`src/rtl/execcmd_mc.sv`:
```
// Multi-channel command executor: fetches a 16-bit command stream from a command RAM and
// runs register writes, reads, read-modify-writes and polls on one of NCH register-bus targets.
module execcmd_mc #(
    parameter int AW       = 10,
    parameter int RAW      = 14,
    parameter int NCH      = 2,
    parameter int POLL_MAX = 1024
) (
    input  logic                 clk,
    input  logic                 rst,
    input  logic                 start_exec,
    output logic                 busy,
    output logic                 err,
    output logic [AW:0]          out_len,
    output logic [AW-1:0]        inram_address,
    output logic                 inram_re,
    input  logic [15:0]          inram_q,
    output logic [AW-1:0]        outram_address,
    output logic                 outram_we,
    output logic [15:0]          outram_d,
    output logic [RAW-1:0]       reg_addr,
    output logic [31:0]          reg_writedata,
    output logic [NCH-1:0]       reg_rd,
    output logic [NCH-1:0]       reg_wr,
    input  logic [NCH-1:0]       reg_ready,
    input  logic [32*NCH-1:0]    reg_readdata
);

    localparam int PCW = $clog2(POLL_MAX + 1);

    typedef enum logic [3:0] {
        S_IDLE,
        S_FETCH,
        S_CAPTURE,
        S_DECODE,
        S_BUS_RD,
        S_BUS_WR,
        S_RESULT,
        S_POLL_CHK,
        S_ERROR
    } state_t;

    state_t           r_state;
    state_t           w_state_next;

    logic [AW:0]      r_ptr;
    logic [2:0]       r_wcnt;
    logic [15:0]      r_words [0:5];
    logic [31:0]      r_rdata;
    logic [31:0]      r_wdata;
    logic [PCW-1:0]   r_pcnt;
    logic             r_ridx;
    logic [AW:0]      r_out_len;
    logic             r_err;

    logic [3:0]       w_op;
    logic [3:0]       w_ch;
    logic [3:0]       w_cap_op;
    logic [2:0]       w_need;
    logic [31:0]      w_opa;
    logic [31:0]      w_opb;
    logic             w_bad;
    logic             w_ready;
    logic [31:0]      w_rdata;
    logic             w_rd_stb;
    logic             w_wr_stb;
    logic             w_match;
    logic             w_unused;

    // The header stays in slot 0 until the next header is captured, so opcode
    // and channel can be read straight from it for the whole command.
    assign w_op    = r_words[0][15:12];
    assign w_ch    = r_words[0][11:8];
    assign w_opa   = {r_words[3], r_words[2]};
    assign w_opb   = {r_words[5], r_words[4]};
    assign w_bad   = (w_op > 4'd4) || ({1'b0, w_ch} >= 5'(NCH));
    assign w_match = ((r_rdata & w_opa) == w_opb);

    assign w_unused = ^{r_words[0][7:0], r_words[1]};

    // Total words of the command, decided from the header as it arrives.
    always_comb begin
        w_cap_op = (r_wcnt == 3'd0) ? inram_q[15:12] : w_op;
        case (w_cap_op)
            4'd1:       w_need = 3'd4;
            4'd2:       w_need = 3'd2;
            4'd3, 4'd4: w_need = 3'd6;
            default:    w_need = 3'd1;
        endcase
    end

    always_comb begin
        w_ready = 1'b0;
        w_rdata = '0;
        for (int c = 0; c < NCH; c++) begin
            if (w_ch == 4'(c)) begin
                w_ready = reg_ready[c];
                w_rdata = reg_readdata[32*c +: 32];
            end
        end
    end

    always_ff @(posedge clk) begin
        if (rst) begin
            r_state <= S_IDLE;
        end else begin
            r_state <= w_state_next;
        end
    end

    always_comb begin
        w_state_next = r_state;
        inram_re     = 1'b0;
        outram_we    = 1'b0;
        w_rd_stb     = 1'b0;
        w_wr_stb     = 1'b0;
        case (r_state)
            S_IDLE: begin
                if (start_exec) begin
                    w_state_next = S_FETCH;
                end
            end
            S_FETCH: begin
                if (r_ptr[AW]) begin
                    w_state_next = S_ERROR;
                end else begin
                    inram_re     = 1'b1;
                    w_state_next = S_CAPTURE;
                end
            end
            S_CAPTURE: begin
                if (r_wcnt + 3'd1 == w_need) begin
                    w_state_next = S_DECODE;
                end else begin
                    w_state_next = S_FETCH;
                end
            end
            S_DECODE: begin
                if (w_bad) begin
                    w_state_next = S_ERROR;
                end else if (w_op == 4'd0) begin
                    w_state_next = S_IDLE;
                end else if (w_op == 4'd1) begin
                    w_state_next = S_BUS_WR;
                end else begin
                    w_state_next = S_BUS_RD;
                end
            end
            S_BUS_RD: begin
                w_rd_stb = 1'b1;
                if (w_ready) begin
                    case (w_op)
                        4'd2:    w_state_next = S_RESULT;
                        4'd3:    w_state_next = S_BUS_WR;
                        default: w_state_next = S_POLL_CHK;
                    endcase
                end
            end
            S_BUS_WR: begin
                w_wr_stb = 1'b1;
                if (w_ready) begin
                    w_state_next = S_FETCH;
                end
            end
            S_RESULT: begin
                // A full result RAM stops the run before the write is issued.
                if (r_out_len[AW]) begin
                    w_state_next = S_ERROR;
                end else begin
                    outram_we = 1'b1;
                    if (r_ridx) begin
                        w_state_next = S_FETCH;
                    end
                end
            end
            S_POLL_CHK: begin
                if (w_match) begin
                    w_state_next = S_RESULT;
                end else if (r_pcnt == PCW'(POLL_MAX)) begin
                    w_state_next = S_ERROR;
                end else begin
                    w_state_next = S_BUS_RD;
                end
            end
            S_ERROR: begin
                w_state_next = S_IDLE;
            end
            default: begin
                w_state_next = S_IDLE;
            end
        endcase
    end

    always_ff @(posedge clk) begin
        if (rst) begin
            r_ptr     <= '0;
            r_wcnt    <= '0;
            r_rdata   <= '0;
            r_wdata   <= '0;
            r_pcnt    <= '0;
            r_ridx    <= 1'b0;
            r_out_len <= '0;
            r_err     <= 1'b0;
            for (int i = 0; i < 6; i++) begin
                r_words[i] <= '0;
            end
        end else begin
            case (r_state)
                S_IDLE: begin
                    if (start_exec) begin
                        r_ptr     <= '0;
                        r_wcnt    <= '0;
                        r_out_len <= '0;
                        r_err     <= 1'b0;
                    end
                end
                S_CAPTURE: begin
                    for (int i = 0; i < 6; i++) begin
                        if (r_wcnt == 3'(i)) begin
                            r_words[i] <= inram_q;
                        end
                    end
                    r_ptr  <= r_ptr + (AW+1)'(1);
                    r_wcnt <= (w_state_next == S_DECODE) ? 3'd0 : r_wcnt + 3'd1;
                end
                S_DECODE: begin
                    r_pcnt <= '0;
                    if (w_op == 4'd1) begin
                        r_wdata <= w_opa;
                    end
                end
                S_BUS_RD: begin
                    if (w_ready) begin
                        r_rdata <= w_rdata;
                        r_pcnt  <= r_pcnt + PCW'(1);
                        r_ridx  <= 1'b0;
                        if (w_op == 4'd3) begin
                            r_wdata <= (w_rdata & ~w_opa) | (w_opb & w_opa);
                        end
                    end
                end
                S_RESULT: begin
                    if (!r_out_len[AW]) begin
                        r_out_len <= r_out_len + (AW+1)'(1);
                        r_ridx    <= ~r_ridx;
                    end
                end
                default: begin
                end
            endcase
            if (w_state_next == S_ERROR) begin
                r_err <= 1'b1;
            end
        end
    end

    for (genvar gi = 0; gi < NCH; gi++) begin : g_stb
        assign reg_rd[gi] = w_rd_stb && (w_ch == 4'(gi));
        assign reg_wr[gi] = w_wr_stb && (w_ch == 4'(gi));
    end

    assign busy           = (r_state != S_IDLE) && (r_state != S_ERROR);
    assign err            = r_err;
    assign out_len        = r_out_len;
    assign inram_address  = r_ptr[AW-1:0];
    assign outram_address = r_out_len[AW-1:0];
    assign outram_d       = r_ridx ? r_rdata[31:16] : r_rdata[15:0];
    assign reg_addr       = r_words[1][RAW-1:0];
    assign reg_writedata  = r_wdata;

endmodule
```
`config.mk`:
```
export PLATFORM = asap7
export DESIGN_NAME = execcmd_mc
export DESIGN_NICKNAME = d
export VERILOG_FILES = /design/src/rtl/execcmd_mc.sv
export SDC_FILE = /design/constraint.sdc
export NUM_CORES = 1
export LEC_CHECK = 0
export BUFFER_PORTS_ARGS = -buffer_cell BUFx2_ASAP7_75t_R
export CAP_MARGIN = 5
export CORE_MARGIN = 1
export CORE_UTILIZATION = 55
export CORNER = WC
export DETAILED_ROUTE_END_ITERATION = 8
export GPL_TIMING_DRIVEN = 0
export PLACE_DENSITY = 0.84
export SLEW_MARGIN = 20
export SYNTH_ARGS = -nofsm -noshare
export SYNTH_HDL_FRONTEND = slang
export SYNTH_SLANG_ARGS = --single-unit
```
`constraint.sdc`:
```
# times in ps, capacitances in fF
create_clock -name clk -period 825 [get_ports clk]
set_input_delay 41.25 -clock clk [delete_from_list [all_inputs] [get_ports clk]]
set_output_delay 41.25 -clock clk [all_outputs]
set_load 10 [all_outputs]
```
# Yosys cells after proc, flatten, opt, wreduce, memory -nomap -nowiden
# Memories as Yosys holds them, arrays and structs flattened.
# Cells that the tools add are included.
[totals]
ff_bits = 106
ram_bits = 96
in_bits = 85
out_inout_bits = 101
memories = 1
[mem_list]
columns = ["name", "depth", "word_bits", "read_ports", "rd_clocked_by_memory_dff", "write_ports", "line", "rtl"]
rows = [
  ["r_words", 6, 16, 6, 0, 6, "48", "logic [15:0] r_words [0:5];"],
]
[op_classes]
n_addsub = 4
n_lt_le_gt_ge = 2
n_eq_ne = 31
n_mux = 78
n_bitwise = 12
reduce_logical = 26
[ops]
columns = ["operator", "count"]
rows = [
  ["two-way mux 32 bit", 5],
  ["two-way mux 16 bit", 7],
  ["AND 32 bit", 3],
  ["one-hot mux 11 bit (2 select lines)", 3],
  ["one-hot mux 32 bit (2 select lines)", 1],
  ["two-way mux 1 bit", 40],
  ["two-way mux 4 bit", 10],
  ["adder 11 x 1 -> 11 bit, second input constant", 3],
  ["two-way mux 11 bit", 3],
  ["equality test 32 bit", 1],
  ["NOT 32 bit", 1],
  ["bitwise OR 32 bit", 1],
  ["one-hot mux 4 bit (8 select lines)", 1],
  ["equality test 4 x 2 -> 1 bit, second input constant", 7],
  ["equality test 4 x 3 -> 1 bit, second input constant", 5],
  ["equality test 4 x 1 -> 1 bit, second input constant", 4],
  ["logical NOT 4 bit", 3],
  ["nonzero test 2 bit", 6],
  ["equality test 11 bit, second input constant", 1],
  ["inequality test 2 bit, second input constant", 5],
  ["AND reduction 2 bit", 5],
  ["two-way mux 3 bit", 3],
  ["one-hot mux 3 bit (3 select lines)", 1],
  ["equality test 3 x 2 -> 1 bit, second input constant", 2],
  ["other kinds (21)", 32],
]

# Longest topological paths before layout
# Gate-level depths: netlist of run 1.
[logic_depth]
word_depth = 11
ltp_mapped = 10

# Worst setup path after synthesis of run 1
# OpenSTA, ideal clock, no wires.
[synth_path]
path_kind = "register -> register"
from = "memory r_words[3][13], in the netlist r_words[0][61]"
to = "register r_state[1]"
setup_ps = 29.8
t_arrival_ps = 448.2
t_required_ps = 795.2
slack_ps = 347.0
stages_incl_launch_ff = 8
period_less_slack_ps = 478.0
cell_sequence = "DFFHQNx1 NOR2x1 XNOR2x2 OR4x1 OR4x1 OR5x1 OA211x2 OAI22x1"
[synth_lines]
columns = ["element", "line", "rtl"]
rows = [
  ["start, declared", "48", ""],
  ["end signal, assigned", "107", "r_state <= w_state_next;"],
  ["end, declared", "43", "state_t r_state;"],
]

==> results.toml, run 1 <==
[worst_setup_path]
worst_setup_path_startpoint = "r_words[0][9]$_SDFFCE_PN0P_"
timing.critical_path.from_type = "flop"
critical_path_peak_fanout = 10
cp_data_arrival_time_ps = 603
worst_reg_to_reg_cells = 9
reg_to_reg_critical_path_startpoint = "r_words[0][8]$_SDFFCE_PN0P_"
critical_path_required_ps = 784
path_class = "flop to primary output"
worst_setup_path_end_kind = "primary output"

[drt]
drc = 0
via_count = 12834
totalWireLength_um = 4050
drt-vias-per-instance = 7.59
dr.pass1.iters = 4
wl_per_instance_um = 2.39
initialDrtViolationCount = 307
drtAntennaViolNets = 0

[clock_tree]
cts.clk_slew.worst_paths_ps = 30
numCtsBuffers = 17
ctsRootBufferMaster = "BUFx4"
cts-root-to-sink-buffers = 2
tritoncts_num_sinks = 192
htree_levels = 4
clkLatencyLatePin_ps = 131
clock_tree_from_tritoncts = "done"
postCtsSetupRepairBufs = 0

[flow_run]
drv.max_cap_violation_count = 0

[global_route]
maximum_number_of_pins_on_one_net_before_global_route_repair = 21
grt.overflow.total = 0
grt_util_overall_pct = 13.3
grt_first_pass_wirelength_um = 6000
vias_in_the_first_global_route = 11319

[yosys]
synth_cell_types = 43
post_synth.cell_area_avg_um2 = 0.119
syn-instance-count = 1320
synth_seq_cells = 192
top_ff_cell_synth = "DFFHQNx1"
yosysSeqAreaShare_pct = 35.6
yosys_warnings = 2
ys_async_sr_fraction_pct = 0
syn_nets = 1405
syn_area_um2 = 157

[worst_hold_path]
min_from = "inram_q[0]"
timing.hold.worst.class = "input port to flop"
worst_hold_path.num_cells = 4

[floorplan]
placeable_area_um2 = 282
total_die_area_um2 = 358
rows = 62
die_x_um = 18.9
initial_utilization_pct = 55.8
die_height_um = 18.9
boundaryPins = 186

[place]
routabilityCongestion = 0.629
placed_area_um2 = 174
post-dp-hpwl_um = 3110
port_buffers = 184

[timing]
timing.slew.headroom_pct = 57.9
report.final.hold_viol_count = 0
rsz0062_at_grt = "no"
worst_slew_pin_slew_ps = 135
timing.final.setup_violations = 0
timing.final.crit_period_ps = 645
timing.setup.tns_ps = 0
worst_hold_slack_after_final_layout_ps = 7.35
finClkSkew_ps = 10.7
final-max-slew-violation-count = 0
finalCritPeriodShare_pct = 78.1
max_freq_mhz = 1550

[power]
power_leakage_nw = 2810
total_power_divided_by_cell_area_nw_per_um2 = 2560
vdd_ir_drop_max_v = 0.00133

[final_layout]
post_route_cells_drive_above_1_share_pct = 42.5
num_antenna_cells = 0
final_area_um2 = 184
final_core_utilization_pct = 65.1
fill_cells = 1430
flow.area_growth_from_synthesis_pct = 16.7
nNetsFinal = 1641

[status]
run_status = "finished, final reports clean"
-- path summary, 6_finish.rpt --
| kind | to | slack [ps] |
|---|---|---|
| worst max-delay path | reg_rd[0] | 180 |
| worst max register to register | r_rdata[12]$_SDFFE_PP0P_ | 264 |
| worst min-delay path | r_words[0][16]$_SDFFCE_PN0P_ | 7 |
| worst min register to register | err$_SDFFE_PP0P_ | 80 |
-- logic make-up (layout without fill, tap and decap cells) --
logic type	count (synthesis)	in the layout	synth area share [%]
xor+xnor	41	41	4.19
flops	192	192	35.6
buf+inv	305	553	12.0
simple gates	420	420	24.3
compound gates	362	362	23.9
-- registers in the layout, indices dropped and copies added, names as in the netlist --
register	cells
r_words	86
r_state	4
out_len	11
err	1
r_pcnt	11
r_wcnt	3
r_ridx	1
r_ptr	11
reg_writedata	32
r_rdata	32
-- layer usage --
metal	global-route usage (%)	vias to the layer above	routed length, um
M5	3.60	5	153
M6	0	2	0
M7	0	-	2
M1	-	4834	-
M3	26.7	1112	1910
M4	4.13	170	524
M2	30.7	6711	1450
-- cell usage in the layout (no fill, tap or decap), types with 16 or more instances in the layout --
cell,Yosys,final
BUFx3,22,22
AOI21x1,46,46
NAND2x1,57,57
OR4x1,19,19
BUFx2,132,349
OA21x2,69,69
OR3x1,95,95
AND2x2,84,84
XNOR2x2,36,36
AND3x1,93,93
DFFHQNx1,192,192
OA211x2,39,39
OAI21x1,59,59
AO21x1,134,134
BUFx10,0,16
NOR2x1,38,38
INVx1,142,142
-- cells in the mapped netlist (5+ instances only) --
| master | n | area share (%) |
|---|---|---|
| OR5x1 | 5 | 0.37 |
| AND4x1 | 5 | 0.32 |
| OR3x1 | 95 | 5.3 |
| AND3x1 | 93 | 5.2 |
| OR2x2 | 7 | 0.39 |
| AOI21x1 | 46 | 3.4 |
| OAI21x1 | 59 | 4.4 |
| INVx1 | 142 | 3.9 |
| AND2x2 | 84 | 4.7 |
| AO21x1 | 134 | 7.4 |
| DFFHQNx1 | 192 | 36 |
| OA211x2 | 39 | 2.9 |
| NOR2x1 | 38 | 2.1 |
| OR4x1 | 19 | 1.2 |
| NAND2x1 | 57 | 3.2 |
| BUFx3 | 22 | 1.2 |
| BUFx2 | 132 | 6.1 |
| XNOR2x2 | 36 | 3.7 |
| OA21x2 | 69 | 4.5 |
-- final cells by class --
cell class,count,area [um2],area share (%)
Clock inverter,14,3.53,1.92
Buffer,160,12.5,6.81
Inverter,145,6.39,3.48
Timing Repair Buffer,217,15.8,8.61
Multi-Input combinational cell,823,82.5,44.9
Sequential cell,192,56.0,30.5
Clock buffer,17,3.37,1.83
Tap cell,124,3.62,1.97
-- power by group --
part | internal (mW) | switching [mW]
logic | 0.0303 | 0.0381
clock network | 0.0793 | 0.0966
registers | 0.221 | 0.00158
-- worst max-delay path: stages (launching register included) --
cell and delay (ps):
DFFHQNx1 96, AND3x2 82, AND4x2 73, BUFx2 57, BUFx2 64, AND2x2 42
BUFx2 57
-- repair_timing --
action                                 4_1_cts  5_1_grt
hold buffers                                33        0
resized for setup                            0        0
endpoints found under the hold margin       88        0
-- metrics by stage --
stage               cells  power (mW)  setup slack, ps
floorplan            1320       0.282              347
global placement     1628       0.298              284
detailed placement   1628       0.299              281
CTS                  1692       0.468              183
global route         1692       0.477              165
finish               1692       0.470              180
Note: power is estimated with default switching activity, not from simulation.
==> run 2, diff against run 1 <==
--- a/config.mk
+++ b/config.mk
@@ -8,7 +8,7 @@
 export BUFFER_PORTS_ARGS = -buffer_cell BUFx2_ASAP7_75t_R
 export CAP_MARGIN = 5
 export CORE_MARGIN = 1
-export CORE_UTILIZATION = 55
+export CORE_UTILIZATION = 53
 export CORNER = WC
 export DETAILED_ROUTE_END_ITERATION = 8
 export GPL_TIMING_DRIVEN = 0
==> constraint.sdc (replaced) <==
# times in ps, capacitances in fF
create_clock -name clk -period 570 [get_ports clk]
set_input_delay 28.5 -clock clk [delete_from_list [all_inputs] [get_ports clk]]
set_output_delay 28.5 -clock clk [all_outputs]
set_load 10 [all_outputs]
==> results.toml, run 2 (same netlist as run 1, synthesis figures left out) <==
[floorplan]
rows = 63
die_height_um = 19.2
placeable_area_um2 = 292
die_x_um = 19.2
total_die_area_um2 = 370
initial_utilization_pct = 53.9
boundaryPins = 186

[power]
total_power_divided_by_cell_area_nw_per_um2 = 3760
power_leakage_nw = 2840
vdd_ir_drop_max_v = 0.00169

[worst_setup_path]
critical_path_required_ps = 542
timing.critical_path.from_type = "flop"
worst_path_largest_cell_delay_ps = 99
critical_path_cell_by_cell = "AND3x4 -> AND4x2 -> BUFx3 -> AND2x2 -> BUFx2"
ff2ff_setup_slack_ps = 36
worst_path_max_delay_cell = "DFFHQNx1"
path_class = "flop to primary output"
critical_path_peak_fanout = 19
worst_setup_path_end_kind = "primary output"
cp_data_arrival_time_ps = 532

[drt]
m4_wirelength_um = 488
wl_per_instance_um = 2.40
totalWireLength_um = 4110
drtAntennaViolNets = 0
dr.pass1.iters = 4
detailroute.wirelength.m3_um = 1990
drt-vias-per-instance = 7.53
drc = 0
initialDrtViolationCount = 453
via_count = 12875
length_of_routed_wiring_on_m2_um = 1440

[status]
run_status = "finished, final reports clean"

[final_layout]
final_cell_mix = "BUFx2, DFFHQNx1, INVx1"
num_antenna_cells = 0
fill_cells = 1474
regMostFlops = "r_words"
largest_register_ffs = 86
flow.area_growth_from_synthesis_pct = 17.8
post_route_cells_drive_above_1_share_pct = 43.1
layout_commonest_cell = "BUFx2"
nNetsFinal = 1657

[clock_tree]
postCtsSetupRepairBufs = 0
clkLatencyLatePin_ps = 130
clock_tree_from_tritoncts = "done"
tritoncts_num_sinks = 192
numCtsBuffers = 17
htree_levels = 4
ctsRootBufferMaster = "BUFx4"
cts.clk_slew.worst_paths_ps = 31
cts-root-to-sink-buffers = 2

[timing]
rsz0062_at_grt = "no"
finClkSkew_ps = 9.98
final-max-slew-violation-count = 0
timing.slew.headroom_pct = 65.8
max_freq_mhz = 1780
setup_slack_ps = 9.38
timing.final.crit_period_ps = 561
worst_slew_pin_slew_ps = 110
report.final.hold_viol_count = 0
finalCritPeriodShare_pct = 98.4
timing.setup.tns_ps = 0
timing.final.setup_violations = 0

[worst_hold_path]
timing.hold.worst.class = "input port to flop"

[place]
post-dp-hpwl_um = 3170
place_worst_setup_slack_ps = 28.5
routabilityCongestion = 0.638
port_buffers = 184

[global_route]
vias_in_the_first_global_route = 11679
grt_first_pass_wirelength_um = 6110
grt_util_overall_pct = 13.3
maximum_number_of_pins_on_one_net_before_global_route_repair = 20
grt.overflow.total = 0

[flow_run]
drv.max_cap_violation_count = 0
run 2: through the flow:
stage	total power, mW	instance area [um2]	std cells	util (%)	hold slack [ps]
3_5_place_dp	0.432	174	1630	59.7	79.2
3_3_place_gp	0.431	174	1630	59.7	77.8
2_1_floorplan	0.407	157	1320	-	41.2
5_1_grt	0.710	185	1710	63.5	0.0694
4_1_cts	0.697	185	1708	63.4	0.645
6_report	0.698	185	1710	63.5	3.73
run 2: final cells by class:
class	count	area, um2	share of cell area, %
multi-input cells	823	82.6	44.5
repair buffers	234	17.1	9.20
clock buffers	19	4.24	2.29
clock inverters	12	3.05	1.64
plain buffers	159	12.5	6.71
flip-flops and latches	192	56.0	30.2
well taps	126	3.67	1.98
inverters	145	6.40	3.45
run 2: critical path, delay by kind of cell, from the launching register on:
kind	cells	cell delay (ps)
flip-flops	1	99
AND/OR/NAND/NOR	3	179
buffers and inverters	2	120
run 2: path summary, 6_finish.rpt:
| check | startpoint | endpoint | cells past startpoint |
|---|---|---|---|
| max | r_words[0][9]$_SDFFCE_PN0P_ | reg_rd[0] | 5 |
| min | inram_q[7] | r_words[0][39]$_SDFFCE_PN0P_ | 4 |
| max reg2reg | r_words[0][40]$_SDFFCE_PN0P_ | r_state[1]$_SDFF_PP0_ | 7 |
| min reg2reg | err$_SDFFE_PP0P_ | err$_SDFFE_PP0P_ | 1 |
run 2: report_power, final:
group / switching, mW / internal (mW)
combinational: 0.0554 / 0.0447
clock: 0.135 / 0.138
sequential: 0.00234 / 0.320
run 2: what timing repair did:
action | CTS | global route
hold buffers | 48 | 2
endpoints found under the hold margin | 90 | 2
pin swaps | 0 | 0
resized for setup | 2 | 1
setup endpoints to repair | 2 | 1
run 2: metal layers:
layer  part of all wire, %  GRT usage, %  up-vias
M1                       -             -     4866
M2                      35          31.2     6782
M3                      48          27.0     1041
M4                      12          2.80      184
M5                     4.4          3.95        2
M6                   0.073             0        0
M7                       0             0        -
